===== src/rtl/cache_controller.sv =====
// cache_controller: sequencing FSM beside the cache datapath.
//
// Accepts load/store requests, drives the datapath control strobes (lookup, hit write,
// victim writeback, line fill, metadata updates) and runs the word-by-word higher-memory
// handshake during miss recovery. Also keeps saturating hit/miss/writeback counters.
//
// Parameters:
//   READ_ONLY  : 1 = no stores, no dirty tracking, no writeback path (I-cache)
//   STAT_WIDTH : width of each statistics counter
// Ports:
//   clk, reset_n              : clock, synchronous active-low reset
//   req_valid/req_is_store    : upstream request (held until req_fulfilled)
//   req_fulfilled             : one-cycle completion pulse
//   hmem_req_*                : higher-memory word handshake
//   valid_block_match, valid_dirty_bit, counter_done : datapath status
//   miss_recovery_mode .. decrement_counter          : datapath strobes
//   hit_count, miss_count, writeback_count           : saturating statistics
module cache_controller #(
  parameter bit          READ_ONLY  = 1'b0,
  parameter int unsigned STAT_WIDTH = 32
) (
  input  logic                  clk,
  input  logic                  reset_n,
  input  logic                  req_valid,
  input  logic                  req_is_store,
  output logic                  req_fulfilled,
  output logic                  hmem_req_valid,
  output logic                  hmem_req_is_store,
  input  logic                  hmem_req_fulfilled,
  input  logic                  valid_block_match,
  input  logic                  valid_dirty_bit,
  input  logic                  counter_done,
  output logic                  miss_recovery_mode,
  output logic                  process_lru_counters,
  output logic                  perform_write,
  output logic                  set_selected_dirty_bit,
  output logic                  clear_selected_dirty_bit,
  output logic                  clear_selected_valid_bit,
  output logic                  finish_new_line_install,
  output logic                  set_hmem_block_address,
  output logic                  use_victim_tag_for_hmem_block_address,
  output logic                  reset_counter,
  output logic                  decrement_counter,
  output logic [STAT_WIDTH-1:0] hit_count,
  output logic [STAT_WIDTH-1:0] miss_count,
  output logic [STAT_WIDTH-1:0] writeback_count
);

  localparam logic [1:0] StIdle      = 2'd0;
  localparam logic [1:0] StCompare   = 2'd1;
  localparam logic [1:0] StWriteback = 2'd2;
  localparam logic [1:0] StFill      = 2'd3;

  logic [1:0] state_q, state_d;
  logic [STAT_WIDTH-1:0] hit_count_q, hit_count_d;
  logic [STAT_WIDTH-1:0] miss_count_q, miss_count_d;
  logic [STAT_WIDTH-1:0] writeback_count_q, writeback_count_d;
  logic hit_inc, miss_inc, wb_inc;

  always_comb begin
    state_d                               = state_q;
    hit_inc                               = 1'b0;
    miss_inc                              = 1'b0;
    wb_inc                                = 1'b0;
    req_fulfilled                         = 1'b0;
    hmem_req_valid                        = 1'b0;
    hmem_req_is_store                     = 1'b0;
    miss_recovery_mode                    = 1'b0;
    process_lru_counters                  = 1'b0;
    perform_write                         = 1'b0;
    set_selected_dirty_bit                = 1'b0;
    clear_selected_dirty_bit              = 1'b0;
    clear_selected_valid_bit              = 1'b0;
    finish_new_line_install               = 1'b0;
    set_hmem_block_address                = 1'b0;
    use_victim_tag_for_hmem_block_address = 1'b0;
    reset_counter                         = 1'b0;
    decrement_counter                     = 1'b0;

    unique case (state_q)
      StIdle: begin
        if (req_valid) state_d = StCompare;
      end

      StCompare: begin
        if (!req_valid) begin
          // Request withdrawn: drop back silently.
          state_d = StIdle;
        end else if (READ_ONLY && req_is_store) begin
          // Stores are acknowledged but otherwise ignored in a read-only cache.
          req_fulfilled = 1'b1;
          state_d       = StIdle;
        end else if (valid_block_match) begin
          req_fulfilled        = 1'b1;
          process_lru_counters = 1'b1;
          hit_inc              = 1'b1;
          if (req_is_store) begin
            perform_write          = 1'b1;
            set_selected_dirty_bit = 1'b1;
          end
          state_d = StIdle;
        end else begin
          miss_inc               = 1'b1;
          miss_recovery_mode     = 1'b1;
          set_hmem_block_address = 1'b1;
          reset_counter          = 1'b1;
          if (!READ_ONLY && valid_dirty_bit) begin
            use_victim_tag_for_hmem_block_address = 1'b1;
            state_d                               = StWriteback;
          end else begin
            // Invalidate up front so an abandoned fill never leaves a stale valid line.
            clear_selected_valid_bit = 1'b1;
            state_d                  = StFill;
          end
        end
      end

      StWriteback: begin
        miss_recovery_mode = 1'b1;
        hmem_req_valid     = 1'b1;
        hmem_req_is_store  = 1'b1;
        if (hmem_req_fulfilled) begin
          if (counter_done) begin
            clear_selected_dirty_bit = 1'b1;
            clear_selected_valid_bit = 1'b1;
            // Re-latch the block address with the request tag for the fill.
            set_hmem_block_address   = 1'b1;
            reset_counter            = 1'b1;
            wb_inc                   = 1'b1;
            state_d                  = StFill;
          end else begin
            decrement_counter = 1'b1;
          end
        end
      end

      StFill: begin
        miss_recovery_mode = 1'b1;
        hmem_req_valid     = 1'b1;
        if (hmem_req_fulfilled) begin
          perform_write = 1'b1;
          if (counter_done) begin
            finish_new_line_install = 1'b1;
            // Replay the lookup; it hits and completes the request.
            state_d                 = StCompare;
          end else begin
            decrement_counter = 1'b1;
          end
        end
      end

      default: state_d = StIdle;
    endcase
  end

  // Saturating counters: hold at all-ones instead of wrapping.
  always_comb begin
    hit_count_d       = hit_count_q;
    miss_count_d      = miss_count_q;
    writeback_count_d = writeback_count_q;
    if (hit_inc && (hit_count_q != '1)) begin
      hit_count_d = hit_count_q + STAT_WIDTH'(1);
    end
    if (miss_inc && (miss_count_q != '1)) begin
      miss_count_d = miss_count_q + STAT_WIDTH'(1);
    end
    if (wb_inc && (writeback_count_q != '1)) begin
      writeback_count_d = writeback_count_q + STAT_WIDTH'(1);
    end
  end

  always_ff @(posedge clk) begin
    if (!reset_n) begin
      state_q           <= StIdle;
      hit_count_q       <= '0;
      miss_count_q      <= '0;
      writeback_count_q <= '0;
    end else begin
      state_q           <= state_d;
      hit_count_q       <= hit_count_d;
      miss_count_q      <= miss_count_d;
      writeback_count_q <= writeback_count_d;
    end
  end

  assign hit_count       = hit_count_q;
  assign miss_count      = miss_count_q;
  assign writeback_count = writeback_count_q;

endmodule


===== config.mk =====
export PLATFORM = ihp-sg13g2
export DESIGN_NAME = cache_controller
export DESIGN_NICKNAME = d
export VERILOG_FILES = /design/src/rtl/cache_controller.sv
export SDC_FILE = /design/constraint.sdc
export NUM_CORES = 1
export LEC_CHECK = 0
export ABC_CLOCK_PERIOD_IN_PS = 2600
export CAP_MARGIN = 30
export CORE_ASPECT_RATIO = 1.4
export CORE_MARGIN = 24
export CORE_UTILIZATION = 35
export DETAILED_ROUTE_END_ITERATION = 7
export DONT_BUFFER_PORTS = 1
export GPL_TIMING_DRIVEN = 0
export SLEW_MARGIN = 10
export SYNTH_ARGS = -nofsm -noshare
export SYNTH_HDL_FRONTEND = slang
export SYNTH_SLANG_ARGS = --single-unit

===== constraint.sdc =====
create_clock -name clk -period 2.6 [get_ports clk]
set_clock_uncertainty 0.05 [all_clocks]
set_input_delay 0.52 -clock clk [delete_from_list [all_inputs] [get_ports clk]]
set_output_delay 0.52 -clock clk [all_outputs]
set_load 0.01 [all_outputs]

===== ihp-sg13g2_excerpts/config.mk =====
# Some lines of ihp-sg13g2/config.mk
# A value set with ?= is a default, which the design's own settings replace.
export DONT_USE_CELLS += \
sg13g2_lgcp_1 \
sg13g2_sighold \
sg13g2_slgcp_1 \
sg13g2_dfrbp_2
export CORE_MARGIN ?= 17.5
export PLACE_DENSITY ?= 0.65
export MIN_ROUTING_LAYER    ?= Metal2
export MAX_ROUTING_LAYER    ?= Metal5

===== ihp-sg13g2_excerpts/tech.lef =====
# Some lines of ihp-sg13g2/lef/sg13g2_tech.lef
LAYER Metal1
  TYPE ROUTING ;
  DIRECTION HORIZONTAL ;
  PITCH 0.42 ;
  WIDTH 0.16 ;
END Metal1
LAYER Metal2
  TYPE ROUTING ;
  DIRECTION VERTICAL ;
  PITCH 0.48 ;
  WIDTH 0.20 ;
END Metal2
LAYER Metal3
  TYPE ROUTING ;
  DIRECTION HORIZONTAL ;
  PITCH 0.42 ;
  WIDTH 0.20 ;
END Metal3
LAYER Metal4
  TYPE ROUTING ;
  DIRECTION VERTICAL ;
  PITCH 0.48 ;
  WIDTH 0.20 ;
END Metal4
LAYER Metal5
  TYPE ROUTING ;
  DIRECTION HORIZONTAL ;
  PITCH 0.42 ;
  WIDTH 0.20 ;
END Metal5
# Some lines of ihp-sg13g2/lef/sg13g2_stdcell.lef
SITE CoreSite
  CLASS CORE ;
  SIZE 0.48 BY 3.78 ;
END CoreSite

===== ihp-sg13g2_excerpts/setRC.tcl =====
# Some lines of ihp-sg13g2/setRC.tcl
# kohm/um and pF/um, for estimates until the routed wires are extracted.
set_layer_rc -layer Metal2 -resistance 2.53519E-03 -capacitance 1.69121E-04
set_layer_rc -layer Metal3 -resistance 1.54329E-03 -capacitance 1.82832E-04
set_layer_rc -layer Metal4 -resistance 6.31424E-04 -capacitance 1.66454E-04
set_layer_rc -layer Metal5 -resistance 6.84051E-04 -capacitance 8.57431E-05
set_wire_rc -signal -resistance 2.07259E-03 -capacitance 1.73072E-04
set_wire_rc -clock -resistance 2.48603E-03 -capacitance 1.44812E-04

===== ihp-sg13g2_excerpts/cells.lib =====
/* An excerpt, not the whole library; the values are those that the flow read. Cells: for some kinds
   of gate, the type with the most total area after synthesis of the first run. It also covers part
   of the worst setup path after synthesis of the first run. Delay tables are given for some arcs of
   that path. Where several tables fit an arc's edges, the slowest sets its delay; tables that set
   no delay on this path are left out. The other tables are samples, cut to their first index
   points. Other cells, attributes and tables are omitted. */
/* ihp-sg13g2/lib/sg13g2_stdcell_typ_1p20V_25C.lib */
library (sg13g2_stdcell_typ_1p20V_25C) {
  delay_model : table_lookup;
  capacitive_load_unit (1,pf);
  leakage_power_unit : "1pW";
  time_unit : "1ns";
  voltage_unit : "1V";
  input_threshold_pct_fall : 50;
  input_threshold_pct_rise : 50;
  nom_temperature : 25;
  nom_voltage : 1.2;
  output_threshold_pct_fall : 50;
  output_threshold_pct_rise : 50;
  slew_lower_threshold_pct_fall : 20;
  slew_lower_threshold_pct_rise : 20;
  slew_upper_threshold_pct_fall : 80;
  slew_upper_threshold_pct_rise : 80;
  operating_conditions (sg13g2_stdcell_typ_1p20V_25C) {
    process : 1;
    temperature : 25;
    voltage : 1.2;
  }
  power_lut_template (POWER_7x7ds1) {
    variable_1 : input_transition_time;
    variable_2 : total_output_net_capacitance;
  }
  lu_table_template (TIMING_DELAY_7x7ds1) {
    variable_1 : input_net_transition;
    variable_2 : total_output_net_capacitance;
  }
  power_lut_template (passive_POWER_7x1ds1) {
    variable_1 : input_transition_time;
  }
  cell (sg13g2_a21oi_1) {
    area : 9.072;
    cell_leakage_power : 114.477;
    pin (Y) {
      direction : "output";
      function : "!((A1*A2)+B1)";
      max_capacitance : 0.3;
    }
    pin (A1) {
      direction : "input";
      capacitance : 0.00301392;
      rise_capacitance : 0.00298592;
      fall_capacitance : 0.00304192;
    }
    pin (A2) {
      direction : "input";
      capacitance : 0.00304949;
      rise_capacitance : 0.00309582;
      fall_capacitance : 0.00300316;
    }
    pin (B1) {
      direction : "input";
      capacitance : 0.00287829;
      rise_capacitance : 0.0029488;
      fall_capacitance : 0.00280779;
    }
  }
  cell (sg13g2_dfrbpq_1) {
    area : 48.9888;
    cell_leakage_power : 510.516;
    pin (Q) {
      direction : "output";
      function : "IQ";
      max_capacitance : 0.3;
    }
    pin (CLK) {
      direction : "input";
      capacitance : 0.00276968;
      rise_capacitance : 0.00296935;
      fall_capacitance : 0.00253673;
      internal_power () {
        rise_power (passive_POWER_7x1ds1) {
          index_1 ("0.0186, 0.0966");
          values ( \
            "0.0110468, 0.0106605" \
          );
        }
      }
    }
    pin (D) {
      direction : "input";
      capacitance : 0.00141962;
      rise_capacitance : 0.00140953;
      fall_capacitance : 0.00142972;
    }
    pin (RESET_B) {
      direction : "input";
      capacitance : 0.00508666;
      rise_capacitance : 0.00509659;
      fall_capacitance : 0.00507838;
    }
    ff (IQ,IQN) {
      clear : "RESET_B'";
      clocked_on : "CLK";
      next_state : "D";
    }
  }
  cell (sg13g2_mux2_1) {
    area : 18.144;
    cell_leakage_power : 246.339;
    pin (X) {
      direction : "output";
      function : "(!S*A0)+(S*A1)";
      max_capacitance : 0.3;
      timing () {
        related_pin : "S";
        timing_sense : negative_unate;
        timing_type : combinational;
        when : "(A0 * !A1)";
        cell_fall (TIMING_DELAY_7x7ds1) {
          index_1 ("0.0186, 0.0966, 0.174, 0.3294, 0.6408, 1.263, 2.5074");
          index_2 ("0.001, 0.0234, 0.039, 0.0648, 0.108, 0.18, 0.3");
          values ( \
            "0.138607, 0.204684, 0.240811, 0.299048, 0.395457, 0.555442, 0.821987", \
            "0.171992, 0.237997, 0.274246, 0.332492, 0.428918, 0.58914, 0.855724", \
            "0.193266, 0.259153, 0.295551, 0.353757, 0.450214, 0.610351, 0.876965", \
            "0.223782, 0.289763, 0.326061, 0.384371, 0.480781, 0.640974, 0.90745", \
            "0.268417, 0.334422, 0.370815, 0.429111, 0.525507, 0.685743, 0.952196", \
            "0.330238, 0.396961, 0.433315, 0.491585, 0.588106, 0.748273, 1.01484", \
            "0.412935, 0.481315, 0.517845, 0.576458, 0.672935, 0.833431, 1.0999" \
          );
        }
      }
    }
    pin (A0) {
      direction : "input";
      capacitance : 0.00278055;
      rise_capacitance : 0.00282301;
      fall_capacitance : 0.00273808;
    }
    pin (A1) {
      direction : "input";
      capacitance : 0.00288461;
      rise_capacitance : 0.0029269;
      fall_capacitance : 0.00284232;
    }
    pin (S) {
      direction : "input";
      capacitance : 0.00505031;
      rise_capacitance : 0.00509659;
      fall_capacitance : 0.00500403;
    }
  }
  cell (sg13g2_o21ai_1) {
    area : 9.072;
    cell_leakage_power : 126.64;
    pin (Y) {
      direction : "output";
      function : "!((A1+A2)*B1)";
      max_capacitance : 0.3;
      internal_power () {
        related_pin : "B1";
        rise_power (POWER_7x7ds1) {
          index_1 ("0.0186, 0.0966");
          index_2 ("0.001, 0.0234");
          values ( \
            "0.00172614, 0.00224959", \
            "0.00156982, 0.00200902" \
          );
        }
      }
    }
    pin (A1) {
      direction : "input";
      capacitance : 0.00337155;
      rise_capacitance : 0.00346418;
      fall_capacitance : 0.00327892;
    }
    pin (A2) {
      direction : "input";
      capacitance : 0.0033406;
      rise_capacitance : 0.00352754;
      fall_capacitance : 0.00315366;
    }
    pin (B1) {
      direction : "input";
      capacitance : 0.00320963;
      rise_capacitance : 0.00329962;
      fall_capacitance : 0.00311964;
    }
  }
  cell (sg13g2_or3_1) {
    area : 12.7008;
    cell_leakage_power : 121.923;
    pin (X) {
      direction : "output";
      function : "(A+B+C)";
      max_capacitance : 0.3;
    }
    pin (A) {
      direction : "input";
      capacitance : 0.00259423;
      rise_capacitance : 0.00260481;
      fall_capacitance : 0.00258366;
    }
    pin (B) {
      direction : "input";
      capacitance : 0.00252763;
      rise_capacitance : 0.00256438;
      fall_capacitance : 0.00249088;
    }
    pin (C) {
      direction : "input";
      capacitance : 0.00240308;
      rise_capacitance : 0.00249939;
      fall_capacitance : 0.00230678;
    }
  }
  cell (sg13g2_or4_1) {
    area : 14.5152;
    pin (X) {
      direction : "output";
      function : "(A+B+C+D)";
      max_capacitance : 0.3;
      timing () {
        related_pin : "B";
        timing_sense : positive_unate;
        timing_type : combinational;
        cell_fall (TIMING_DELAY_7x7ds1) {
          index_1 ("0.0186, 0.0966, 0.174, 0.3294, 0.6408, 1.263, 2.5074");
          index_2 ("0.001, 0.0234, 0.039, 0.0648, 0.108, 0.18, 0.3");
          values ( \
            "0.181325, 0.268258, 0.309495, 0.371542, 0.469797, 0.630878, 0.897487", \
            "0.207851, 0.294941, 0.336359, 0.39829, 0.496781, 0.65741, 0.924235", \
            "0.227657, 0.315357, 0.35701, 0.419156, 0.517663, 0.678368, 0.945088", \
            "0.258387, 0.349032, 0.391333, 0.45422, 0.553224, 0.714335, 0.981001", \
            "0.302247, 0.398725, 0.442148, 0.507058, 0.606433, 0.768389, 1.03559", \
            "0.357029, 0.466293, 0.512459, 0.57855, 0.680087, 0.842298, 1.10993", \
            "0.432133, 0.563084, 0.615348, 0.686853, 0.790873, 0.955316, 1.22272" \
          );
        }
      }
    }
    pin (A) {
      direction : "input";
      capacitance : 0.00258785;
      rise_capacitance : 0.00260102;
      fall_capacitance : 0.00257468;
    }
    pin (B) {
      direction : "input";
      capacitance : 0.00249715;
      rise_capacitance : 0.00253225;
      fall_capacitance : 0.00246206;
    }
    pin (C) {
      direction : "input";
      capacitance : 0.00246439;
      rise_capacitance : 0.00251537;
      fall_capacitance : 0.00241342;
    }
    pin (D) {
      direction : "input";
      capacitance : 0.00238229;
      rise_capacitance : 0.00248657;
      fall_capacitance : 0.00227801;
    }
  }
}

* Word level (Yosys, flattened, before mapping)
Index checks and enable logic that the tools add are counted.
Cells by class: add/subtract/negate cells 3, multiply operators 0, divide/modulo/power cells 0, magnitude comparators 0, eq/ne operators 11, shift operators 0, mux-type cells 40, bitwise gates (word level) 0, reduce and logical (&&, ||, !) cells 6
Operators by type and width (count):
- adder 32 x 1 -> 32 bit (second input constant) | 3
- inequality test 32 bit (second input constant) | 3
- 2-to-1 mux 1 bit | 28
- 2-to-1 mux 2 bit | 7
- inequality test 2 bit (second input constant) | 5
- case mux 1 bit (2 select lines) | 4
- case mux 2 bit (4 select lines) | 1
- AND reduction 5 bit | 1
- equality test 2 bit (second input constant) | 2
- logical AND 1 bit | 3
- equality test 2 x 1 -> 1 bit (second input constant) | 1
- logical NOT 2 bit | 1
- OR reduction 2 bit | 1
Storage, ports and cells: register bits 98, bits in latches 0, bits in writable memories 0, memory bits (read-only) 0, bits of input ports 8, memories kept 0

* Logic depth before layout (Yosys ltp)
Gate-level depths: netlist of the first run.
depth after elaboration 4, mapped depth 9

* Worst setup path after synthesis of the first run
Ideal clock, no wire load.
kind input -> register, start point input req_valid, end point register hit_count_q[28], in the netlist hit_count[28], library setup time 0.122 ns, data arrival time 1.490 ns, path slack 0.938 ns, stages on the path 8, path buffers 3, cells stage by stage nand3b_1 buf_4 or4_1 buf_1 or4_1 buf_1 nor2_1 mux2_1
Between the ends: word-level cells in the longest chain between the ends 3
Ends and longest elaborated chain:
- start: declaration | RTL line 24 | input logic req_valid,
- 2-to-1 mux 1 bit | RTL line 86 | if (!req_valid) begin
- 2-to-1 mux 1 bit | RTL line 80 | unique case (state_q)
- logical AND 1 bit | RTL line 161 | if (hit_inc && (hit_count_q != '1)) begin
- end signal: assignment | RTL line 180 | hit_count_q <= hit_count_d;
- end: declaration | RTL line 55 | logic [STAT_WIDTH-1:0] hit_count_q, hit_count_d;
Every way passes these cells. A chain may end at the register's enable or synchronous reset.

* Worst setup path in the final report of the first run
start point register state_q[1], end point output perform_write
Between the ends: word-level cells in the longest chain between the ends 2, elaborated cells on any way between the ends 3, classes of those cells eq/ne: 2; mux: 1
Ends and longest elaborated chain:
- start: declaration | RTL line 54 | logic [1:0] state_q, state_d;
- start signal: assignment | RTL line 174 | state_q <= StIdle;
- start signal: assignment | RTL line 179 | state_q <= state_d;
- equality test 2 bit or equality test 2 x 1 -> 1 bit (tied branches) | RTL line 80
- case mux 1 bit (2 select lines) (*) | RTL line 80
- end: declaration | RTL line 35 | output logic perform_write,
Mark *: on every way between the ends. The rest lies on a longest branch, timed or not.

* Cells and area after synthesis of the first run, for the excerpt's cell types
Cells by type:
- dfrbpq_1 | count 98, area of all instances 4800.9 µm²
- o21ai_1 | count 64, area of all instances 580.6 µm²
- a21oi_1 | count 61, area of all instances 553.4 µm²
- mux2_1 | count 26, area of all instances 471.7 µm²
- or3_1 | count 33, area of all instances 419.1 µm²
- or4_1 | count 5, area of all instances 72.6 µm²
- other types (26) | count 366, area of all instances 3398.4 µm²
- total | count 653, area of all instances 10296.7 µm²

* Slew, load and delay along the worst setup path after synthesis of the first run
Ideal clock, no wire load.
Start of the path: kind input -> register, input arrival 0.5200 ns
Arc by arc:
- nand3b_1 | timing arc C to Y, transitions rise to fall, input slew 0.0000 ns, fanout 1, load capacitance 0.0036 pF, arc delay 0.0696 ns, arrival at the output 0.5896 ns
- buf_4 | timing arc A to X, transitions fall to fall, input slew 0.0617 ns, fanout 7, load capacitance 0.0222 pF, arc delay 0.0979 ns, arrival at the output 0.6875 ns
- or4_1 | timing arc B to X, transitions fall to fall, input slew 0.0331 ns, fanout 1, load capacitance 0.0022 pF, arc delay 0.1910 ns, arrival at the output 0.8785 ns
- buf_1 | timing arc A to X, transitions fall to fall, input slew 0.0406 ns, fanout 5, load capacitance 0.0164 pF, arc delay 0.1002 ns, arrival at the output 0.9787 ns
- or4_1 | timing arc D to X, transitions fall to fall, input slew 0.0597 ns, fanout 1, load capacitance 0.0022 pF, arc delay 0.1591 ns, arrival at the output 1.1379 ns
- buf_1 | timing arc A to X, transitions fall to fall, input slew 0.0397 ns, fanout 5, load capacitance 0.0138 pF, arc delay 0.0932 ns, arrival at the output 1.2311 ns
- nor2_1 | timing arc B to Y, transitions fall to rise, input slew 0.0520 ns, fanout 2, load capacitance 0.0081 pF, arc delay 0.0890 ns, arrival at the output 1.3201 ns
- mux2_1 | timing arc S to X, transitions rise to fall, input slew 0.0896 ns, fanout 1, load capacitance 0.0014 pF, arc delay 0.1703 ns, arrival at the output 1.4904 ns
At the end point: data arrival time 1.4904 ns, data required time 2.4282 ns, path slack 0.9379 ns

==> results of run 1 <==
-- stage by stage --
stage	util	instance area, sq um	setup slack, ns	std cells
5_1_grt	0.4137	12020	0.1019	807
3_3_place_gp	0.3788	11000	0.3450	750
2_1_floorplan	-	11000	0.9379	750
3_5_place_dp	0.3853	11190	0.3558	776
6_report	0.4137	12020	0.2071	807
4_1_cts	0.4137	12020	0.1815	807
-- worst max-delay path by stage --
stage | startpoint | to | cells after the start
2_1_floorplan | req_valid | hit_count[28] | 8
3_3_place_gp | req_valid | perform_write | 5
3_5_place_dp | req_valid | perform_write | 5
4_1_cts | state_q[1] | perform_write | 6
5_1_grt | state_q[1] | perform_write | 6
6_report | state_q[1] | perform_write | 6
-- power breakdown --
part           internal [W]  switching (W)
logic             0.0000146      0.0000609
clock network      0.000937       0.000489
registers           0.00204     0.00000347
-- state kept, by name, summed over array words and instances (netlist names) --
| signal | count |
|---|---|
| miss_count | 32 |
| writeback_count | 32 |
| hit_count | 32 |
| state_q | 2 |
-- Yosys cell counts, types with 2 or more instances --
library cell  instances
or3_1                33
inv_1                31
nand4_1              33
or2_1                 5
o21ai_1              64
dfrbpq_1             98
nand2b_1              7
mux2_1               26
or4_1                 5
and3_1               12
buf_1                36
a21oi_1              61
nor4_1               11
nor2b_1               6
nor2_1               53
buf_4                 2
buf_2                11
nor4_2                5
nand2_1              30
nand3_1              26
and4_1               16
nand3b_1              2
nor3_2                9
nor3_1               22
buf_8                 2
and2_1               41
-- area by class of cell --
class | instances | share of cell area
tie | 98 | 0.05920
multi-input combinational | 472 | 0.4064
clock buffer | 17 | 0.06237
sequential | 98 | 0.3996
clock inverter | 14 | 0.006342
timing repair buffer | 26 | 0.01571
inverter | 31 | 0.01404
buffer | 51 | 0.03639
-- cells by family (layout without fill, tap and decap cells) --
| group | count (synthesis) | after routing |
|---|---|---|
| buf+inv | 82 | 139 |
| compound gates | 127 | 127 |
| mux | 26 | 26 |
| other cells | 1 | 98 |
| xor+xnor | 1 | 1 |
| simple gates | 318 | 318 |
| flops | 98 | 98 |
-- per-layer routing --
layer / global-route usage / share of wire / routed length [um]
Metal5: 0 / 0 / 0
Metal4: 0.001754 / 0.025 / 631
Metal3: 0.1048 / 0.43 / 10620
Metal2: 0.1773 / 0.55 / 13500
-- tightest hold or removal path: cells and delay by family, from the launching register on --
kind	cells	cell delay, ns
AO/OA/AOI/OAI	1	0.05
buffers and inverters	1	0.04
flip-flops	1	0.21
-- cell usage in the layout (no fill, tap or decap) --
cell	netlist	routed
nand4_1	33	33
nand2_2	1	1
mux2_1	26	26
a21oi_1	61	61
and3_1	12	12
and2_1	41	41
inv_1	31	45
buf_1	36	62
nor2_1	53	53
nand2_1	30	30
dfrbpq_1	98	98
nor3_1	22	22
nor4_1	11	11
or2_1	5	5
buf_8	2	3
tiehi	1	98
a221oi_1	1	1
xor2_1	1	1
nor2b_1	6	6
buf_16	0	16
nand2b_2	1	1
and4_1	16	16
or4_1	5	5
nand3b_1	2	2
or3_1	33	33
nand2b_1	7	7
nor4_2	5	5
nand3_1	26	26
nor3_2	9	9
a21o_1	1	1
o21ai_1	64	64
buf_2	11	11
buf_4	2	2
==> results.ini, run 1 <==
[floorplan]
die_x_um=193.0
fp-row-count=53
ioPinCount=118
tapCellCount=0
initial_utilization=0.3546
chipHeight_um=250.9
coreArea_sq_um=29040
die_area_sq_um=48420

[yosys]
synthTopCellsByArea=dfrbpq_1 (47%), o21ai_1 (5.6%), a21oi_1 (5.4%)
syn_avg_cell_area_sq_um=15.77
syn_inst=653
synth_warnings=1
synth_xor_area_frac=0.001410
yosys.area.top_type_share=0.4663
netlist_area_sq_um=10300
synth-seq-cells=98
synth_cell_types=32
synth_compound_area_frac=0.1128
yosys.area.top_type=dfrbpq_1
synth_mux_area_frac=0.04581
seq_area_frac_synth=0.4663
synth_comb_area_leader=simple AND/OR/NAND/NOR gates
synth-simple-area-share=0.3142
ys.flop_type=dfrbpq_1

[worst_setup_path]
cp_max_fo=7
start_kind=flip-flop
critical_path.top_delay_family=simple AND/OR/NAND/NOR gates
critPathKind=reg -> out
cp.arrival_ns=1.82
crit_path_end_kind=output port
r2r_end=hit_count[26]
cpPeakStageDelay_ns=0.43
required_ns=2.03
crit_buf_inv=2
worstPathCellList=buf_8 -> nand3b_1 -> buf_4 -> nor2_1 -> nand2_1 -> o21ai_1
r2r_start=state_q[1]
r2r_cells=9
crit_slowest_cell=nor2_1
reg2reg_slack_ns=0.66

[placement]
place.gp.congestion=0.5171
hpwlAfterDp_um=19660
numPortBuffers=0

[routing]
num_vias=5028
ant_nets=0
finalWirelength_um=24750
drc=0
wl_per_cell_um=30.66
avgViaCountPerCell=6.230
first_iter_violations=283
drt_first_pass_iters=4

[clock_tree]
cts_resized=0
postCtsSetupBuffers=0
htreeDepth=4
cts_hold_buf=0
cts_made_buffers=17
cts_root_buffer=buf_8
cts_tree=done
cts.sinks=98
path_clk_slew_ns=0.03
clockBufferDepth=2
clock_latency_ns=0.30

[sta]
slew-limit-headroom=0.7788
hold_violations=0
rsz0062_at_grt=false
tightest_slew_ns=0.5546
setup_viol=0
fmax_mhz=417.9
period_needed_ns=2.393
holdWs_ns=0.2888
setup_tns_ns=0
drv_fanout=1
drv_slew=0
period_share=0.9203

[status]
violations=fanout limit
status=finished with violations

[hold_path]
min_to=writeback_count[25]
worst_hold_path_type=reg -> reg
hold_depth=2
worstHoldStart=writeback_count[25]

[power_and_ir_drop]
leakagePower_nw=1109
p_per_area_nw_per_um2=295.4
power.total_w=0.003549
ir_worst_vdd_uv=3391

[global_routing]
grt_max_degree=17
grt_overflow=0
grt_pass1_wl_um=36690
antenna_found_initial=0
track_usage=0.06895
first_global_vias=4890

[cells_and_area]
syn_to_final_growth_pct=16.69
multi_input_area_sq_um=4883
diodes=0
finalNetCount=803
drive_above_1_share=0.05948
fillCellCount=1811
regArea_sq_um=4801

[job]
maxCapViolations=0

No activity file was read; power rests on OpenSTA's default activity.
==> run 2, diff against run 1 <==
--- a/config.mk
+++ b/config.mk
@@ -5,9 +5,9 @@
 export SDC_FILE = /design/constraint.sdc
 export NUM_CORES = 1
 export LEC_CHECK = 0
-export ABC_CLOCK_PERIOD_IN_PS = 2600
+export ABC_CLOCK_PERIOD_IN_PS = 2900
 export CAP_MARGIN = 30
-export CORE_ASPECT_RATIO = 1.4
+export CORE_ASPECT_RATIO = 2
 export CORE_MARGIN = 24
 export CORE_UTILIZATION = 35
 export DETAILED_ROUTE_END_ITERATION = 7
==> constraint.sdc (replaced) <==
create_clock -name clk -period 2.9 [get_ports clk]
set_clock_uncertainty 0.05 [all_clocks]
set_input_delay 0.58 -clock clk [delete_from_list [all_inputs] [get_ports clk]]
set_output_delay 0.58 -clock clk [all_outputs]
set_load 0.01 [all_outputs]
==> run 2 against run 1 <==
  * Sequential share of layout area unchanged
  * Combinational power fell by 10%
  * Final area unchanged
  * Count of clock-buffer cells in the layout unchanged
  * Sequential power shrank 10%
  * Routed wire length decreased by 1.0%
  * Via count shrank 1.6%
  * Global-route usage hardly changed
  * Highest routed layer unchanged
  * The run still ends with fanout limit unresolved
  * First-iteration DRC count shrank 20%
  * Non-clock buffer count stayed put
  * Critical endpoint unchanged
==> results.ini, run 2 (synthesized netlist as in run 1, its figures left out) <==
[placement]
place.gp.congestion=0.5474
dp_slack_ns=0.5927
hpwlAfterDp_um=19640
numPortBuffers=0

[worst_setup_path]
r2r_cells=9
cp_max_fo=7
start_kind=flip-flop
r2r_start=state_q[1]
reg2reg_slack_ns=0.93
r2r_end=hit_count[26]
required_ns=2.27
crit_path_end_kind=output port
critPathKind=reg -> out
cp.arrival_ns=1.45

[clock_tree]
cts_tree=done
clockBufferDepth=2
path_clk_slew_ns=0.03
cts_hold_buf=0
postCtsSetupBuffers=0
cts_resized=0
clock_latency_ns=0.30
cts_made_buffers=17
htreeDepth=4
cts_root_buffer=buf_8
cts.sinks=98

[sta]
drv_fanout=1
period_needed_ns=2.081
tightest_slew_ns=0.4402
slew-limit-headroom=0.8244
setup_tns_ns=0
hold_violations=0
setup_viol=0
fmax_mhz=480.6
rsz0062_at_grt=false
drv_slew=0
holdWs_ns=0.2878
fin_ws_ns=0.8192
period_share=0.7175

[routing]
finalWirelength_um=24490
first_iter_violations=225
drt_first_pass_iters=4
wl_per_cell_um=30.35
ant_nets=0
drc=0
num_vias=4950
avgViaCountPerCell=6.134

[cells_and_area]
most-common-layout-cells=dfrbpq_1 (98), tiehi (98), o21ai_1 (64), buf_1 (62), a21oi_1 (61)
drive_above_1_share=0.05948
diodes=0
finalNetCount=803
final_util=0.4171
syn_to_final_growth_pct=16.69

[floorplan]
chipHeight_um=290.6
initial_utilization=0.3575
die_x_um=169.3
die_area_sq_um=49190
ioPinCount=118
coreArea_sq_um=28810
fp-row-count=63
tapCellCount=0

[global_routing]
grt_max_degree=17
grt_overflow=0
first_global_vias=4731
antenna_found_initial=0
grt_pass1_wl_um=36630
track_usage=0.06849

[job]
maxCapViolations=0

[power_and_ir_drop]
p_int_w=0.002686
leakagePower_nw=1090
ir_worst_vdd_uv=3398
power.total_w=0.003175
clkPwrFrac=0.401
netSwitchingPower_w=0.0004887
swShare=0.1539
p_per_area_nw_per_um2=264.3
combPwrFrac=0.021
pwr-share-seq=0.578

[hold_path]
worstHoldStart=writeback_count[25]
worst_hold_path_type=reg -> reg
hold_depth=2
min_to=writeback_count[25]

[status]
status=finished with violations
violations=fanout limit

==> run 2: cell counts in the layout (fill, tap and decap cells not counted) <==
Identical to the previous run, type by type.
==> run 2: layout make-up <==
type                    count  area [sq um]
fillers                  1809         16790
multi-input cells         472          4883
flip-flops and latches     98          4801
clock buffers              17         749.3
tie cells                  98         711.2
plain buffers              51         437.3
repair buffers             26         188.7
inverters                  31         168.7
clock inverters            14         76.20
==> run 2: worst max-delay path by stage <==
stage                from             to  depth (start not counted)
2_1_floorplan   req_valid  perform_write                          5
4_1_cts        state_q[1]  perform_write                          6
3_3_place_gp    req_valid  perform_write                          5
3_5_place_dp      reset_n  hit_count[29]                          9
6_report       state_q[1]  perform_write                          6
5_1_grt        state_q[1]  perform_write                          6
==> run 2: metal layers <==
metal | up-vias | global-route usage | wire length, um
Metal1 | 2591 | - | -
Metal2 | 2264 | 0.1848 | 13640
Metal3 | 95 | 0.09820 | 10230
Metal4 | 0 | 0 | 618
Metal5 | - | 0 | 0
==> run 2: through the flow <==
stage          instance area [sq um]  std cells
2_1_floorplan                  11000        750
3_3_place_gp                   11000        750
3_5_place_dp                   11190        776
4_1_cts                        12020        807
5_1_grt                        12020        807
6_report                       12020        807
==> run 2: power by group through the flow <==
stage,clock network [W],registers (W),logic (W)
2_1_floorplan,0,0.00185,0.0000409
3_3_place_gp,0,0.00185,0.0000621
3_5_place_dp,0,0.00185,0.0000687
4_1_cts,0.00131,0.00183,0.0000688
5_1_grt,0.00137,0.00183,0.0000784
6_report,0.00127,0.00184,0.0000679
==> run 2: worst max-delay path: stages, from the launching register on <==
cell      delay, ns
dfrbpq_1       0.22
buf_8          0.10
nand3b_1       0.15
buf_4          0.14
nor2_1         0.29
nand2_1        0.14
o21ai_1        0.11
==> run 3, diff against run 2 <==
--- a/config.mk
+++ b/config.mk
@@ -5,7 +5,8 @@
 export SDC_FILE = /design/constraint.sdc
 export NUM_CORES = 1
 export LEC_CHECK = 0
-export ABC_CLOCK_PERIOD_IN_PS = 2900
+export ABC_AREA = 1
+export ABC_CLOCK_PERIOD_IN_PS = 1900
 export CAP_MARGIN = 30
 export CORE_ASPECT_RATIO = 2
 export CORE_MARGIN = 24
==> constraint.sdc (replaced) <==
create_clock -name clk -period 1.9 [get_ports clk]
set_clock_uncertainty 0.05 [all_clocks]
set_input_delay 0.38 -clock clk [delete_from_list [all_inputs] [get_ports clk]]
set_output_delay 0.38 -clock clk [all_outputs]
set_load 0.01 [all_outputs]
==> run 3 against run 2 <==
  * The run ends with fanout limit, setup timing unresolved
  * Setup slack got worse by 1.5 ns
  * Clock power rose by 57%
  * Sequential cell count unchanged
  * Utilization rose by 13 points
  * Cell count rose by 40%
  * Sequential share of layout area decreased by 9.3 points
  * Via count up 25%
  * Critical path depth up 15
  * Largest power group unchanged
==> results.ini, run 3 <==
[cells_and_area]
final_cells=1126
final_util=0.5450
regArea_sq_um=4824
fillCellCount=1611
syn_to_final_growth_pct=52.54
multi_input_area_sq_um=5632
diodes=0
most-common-layout-cells=buf_1 (212), nand2_2 (116), tiehi (98), inv_1 (85), dfrbpq_1 (85)
finalNetCount=1122
drive_above_1_share=0.3135
layout_commonest_cell=buf_1

[routing]
metal4WireLength_um=2451
dr_wl_metal3_um=11550
first_iter_violations=431
wl_per_cell_um=27.12
top_layer=Metal5
drc=0
drt_first_pass_iters=4
num_vias=6181
wl_metal2_um=16530
avgViaCountPerCell=5.489
finalWirelength_um=30530
ant_nets=0

[clock_tree]
cts.sinks=98
clockBufferDepth=2
cts_tree=done
cts_made_buffers=17
cts_root_buffer=buf_8
htreeDepth=4
path_clk_slew_ns=0.03
cts_hold_buf=0
clock_latency_ns=0.31

[yosys]
syn_inst=752
seq_area_frac_synth=0.4646
syn_avg_cell_area_sq_um=13.74
yosys.area.top_type=dfrbpq_1
synthTopCellsByArea=dfrbpq_1 (46%), nand2_1 (11%), nor2_1 (8.7%)
netlist_area_sq_um=10330
yosys.area.top_type_share=0.4646
synth_cell_types=29
synth.most_common_cell=nand2_1
ys.flop_type=dfrbpq_1
synth_warnings=1
netlist_top_cells_count=nand2_1 (162), nor2_1 (124), dfrbpq_1 (98)
synth-seq-cells=98

[hold_path]
worst_hold_path_type=in -> reg
min_to=miss_count[31]
hold_depth=3
worstHoldStart=valid_block_match

[sta]
setup_tns_ns=-49.52
slew-limit-headroom=0.8515
period_needed_ns=2.564
fin_ws_ns=-0.6639
setup_viol=96
fmax_mhz=390.0
tightest_slew_ns=0.3723
holdWs_ns=0.2029
drv_slew=0
drv_fanout=1
period_share=1.349
hold_violations=0
rsz0062_at_grt=true

[status]
status=finished with violations
violations=fanout limit, setup timing

[global_routing]
grt_max_degree=17
first_global_vias=6033
grt_pass1_wl_um=45730
antenna_found_initial=0
grt_overflow=0
track_usage=0.08422

[worst_setup_path]
required_ns=2.03
crit_slowest_cell=dfrbpq_2
critPathKind=reg -> reg
worstPathCellList=nand2_2 -> nor3_2 -> nand4_1 -> nor3_2 -> nand4_1 -> buf_2 -> nor3_2 -> nand3_1 -> buf_1 -> nor3_2 -> nand3_1 -> nor3_2 -> nand3_1 -> buf_4 -> buf_16 -> buf_1 -> buf_8 -> nand2_2 -> nand2_2 -> nand2_2 -> nor2_2
critical_path.most_common_cell=nor3_2
r2r_start=hit_count[0]
cp_max_fo=6
r2r_cells=21
crit_buf_inv=6
critical_path.top_delay_family=simple AND/OR/NAND/NOR gates
reg2reg_slack_ns=-0.66
cpPeakStageDelay_ns=0.23
r2r_end=hit_count[3]
crit_path_end_kind=flip-flop
cp.arrival_ns=2.69
start_kind=flip-flop

[placement]
dp_slack_ns=-1.248
numPortBuffers=0
place.gp.congestion=0.5254
hpwlAfterDp_um=20090
dp.cells=877

[power_and_ir_drop]
p_per_area_nw_per_um2=324.3
clkPwrFrac=0.390
swShare=0.1744
p_int_w=0.004219
combPwrFrac=0.053
pwr-share-seq=0.557
netSwitchingPower_w=0.0008916
ir_worst_vdd_uv=10600
leakagePower_nw=928.3

[floorplan]
coreArea_sq_um=28920
tapCellCount=0
die_area_sq_um=49320
die_x_um=169.5
ioPinCount=118
chipHeight_um=291.0
fp-row-count=63
initial_utilization=0.3573

[job]
maxCapViolations=0

==> run 3: layer usage <==
layer,global-route usage,vias up
Metal2,0.2259,2749
Metal1,-,3107
Metal4,0.01118,2
Metal5,0,-
Metal3,0.1130,323
==> run 3: cell type report <==
class / count / area share
Inverter: 79 / 0.02958
Buffer: 30 / 0.03960
Clock buffer: 17 / 0.04754
Tie cell: 98 / 0.04512
Sequential cell: 98 / 0.3061
Multi-Input combinational cell: 542 / 0.3573
Clock inverter: 14 / 0.004835
Timing Repair Buffer: 248 / 0.1699
==> run 3: logic make-up after synthesis <==
group | after synthesis | synth area share
AO/OA/AOI/OAI | 73 | 0.06514
XOR/XNOR | 32 | 0.04495
buffers and inverters | 111 | 0.07586
flip-flops | 98 | 0.4646
other | 1 | 0.0007024
AND/OR/NAND/NOR | 437 | 0.3487
==> run 3: worst reg2reg max path, stage delays in order, from the launching register on <==
cell	delay, ns
dfrbpq_2	0.23
nand2_2	0.08
nor3_2	0.13
nand4_1	0.19
nor3_2	0.15
nand4_1	0.14
buf_2	0.13
nor3_2	0.15
nand3_1	0.14
buf_1	0.10
nor3_2	0.09
nand3_1	0.15
nor3_2	0.12
nand3_1	0.10
buf_4	0.10
buf_16	0.08
buf_1	0.08
buf_8	0.08
nand2_2	0.04
nand2_2	0.06
nand2_2	0.04
nor2_2	0.03
==> run 3: what timing repair did <==
action	4_1_cts	5_1_grt
setup buffers	282	36
resized for setup	195	109
setup endpoints to repair	104	101
pin swaps	80	73
==> run 3: worst max path at each step <==
stage	start	end	cells past startpoint	slack, ns
after detailed placement	hit_count[3]	hit_count[23]	18	-1.25
final	hit_count[0]	hit_count[3]	21	-0.66
after floorplan	hit_count[1]	hit_count[24]	16	-0.17
after CTS	hit_count[0]	hit_count[18]	18	-0.55
after global placement	hit_count[3]	hit_count[22]	16	-0.75
after global routing	hit_count[0]	hit_count[15]	20	-0.81
==> run 3: power groups by stage <==
stage                     registers [W]  clock network [W]  logic, W
after floorplan                 0.00287                  0  0.000126
after global placement          0.00288                  0  0.000161
after detailed placement        0.00288                  0  0.000175
after CTS                       0.00285            0.00203  0.000253
after global routing            0.00285            0.00212  0.000299
final                           0.00285            0.00199  0.000269
==> run 3: stage by stage <==
stage | area, sq um | power (W)
6_report | 15760 | 0.005111
5_1_grt | 15760 | 0.005267
4_1_cts | 15300 | 0.005129
3_5_place_dp | 11520 | 0.003052
3_3_place_gp | 11320 | 0.003036
2_1_floorplan | 11320 | 0.002992
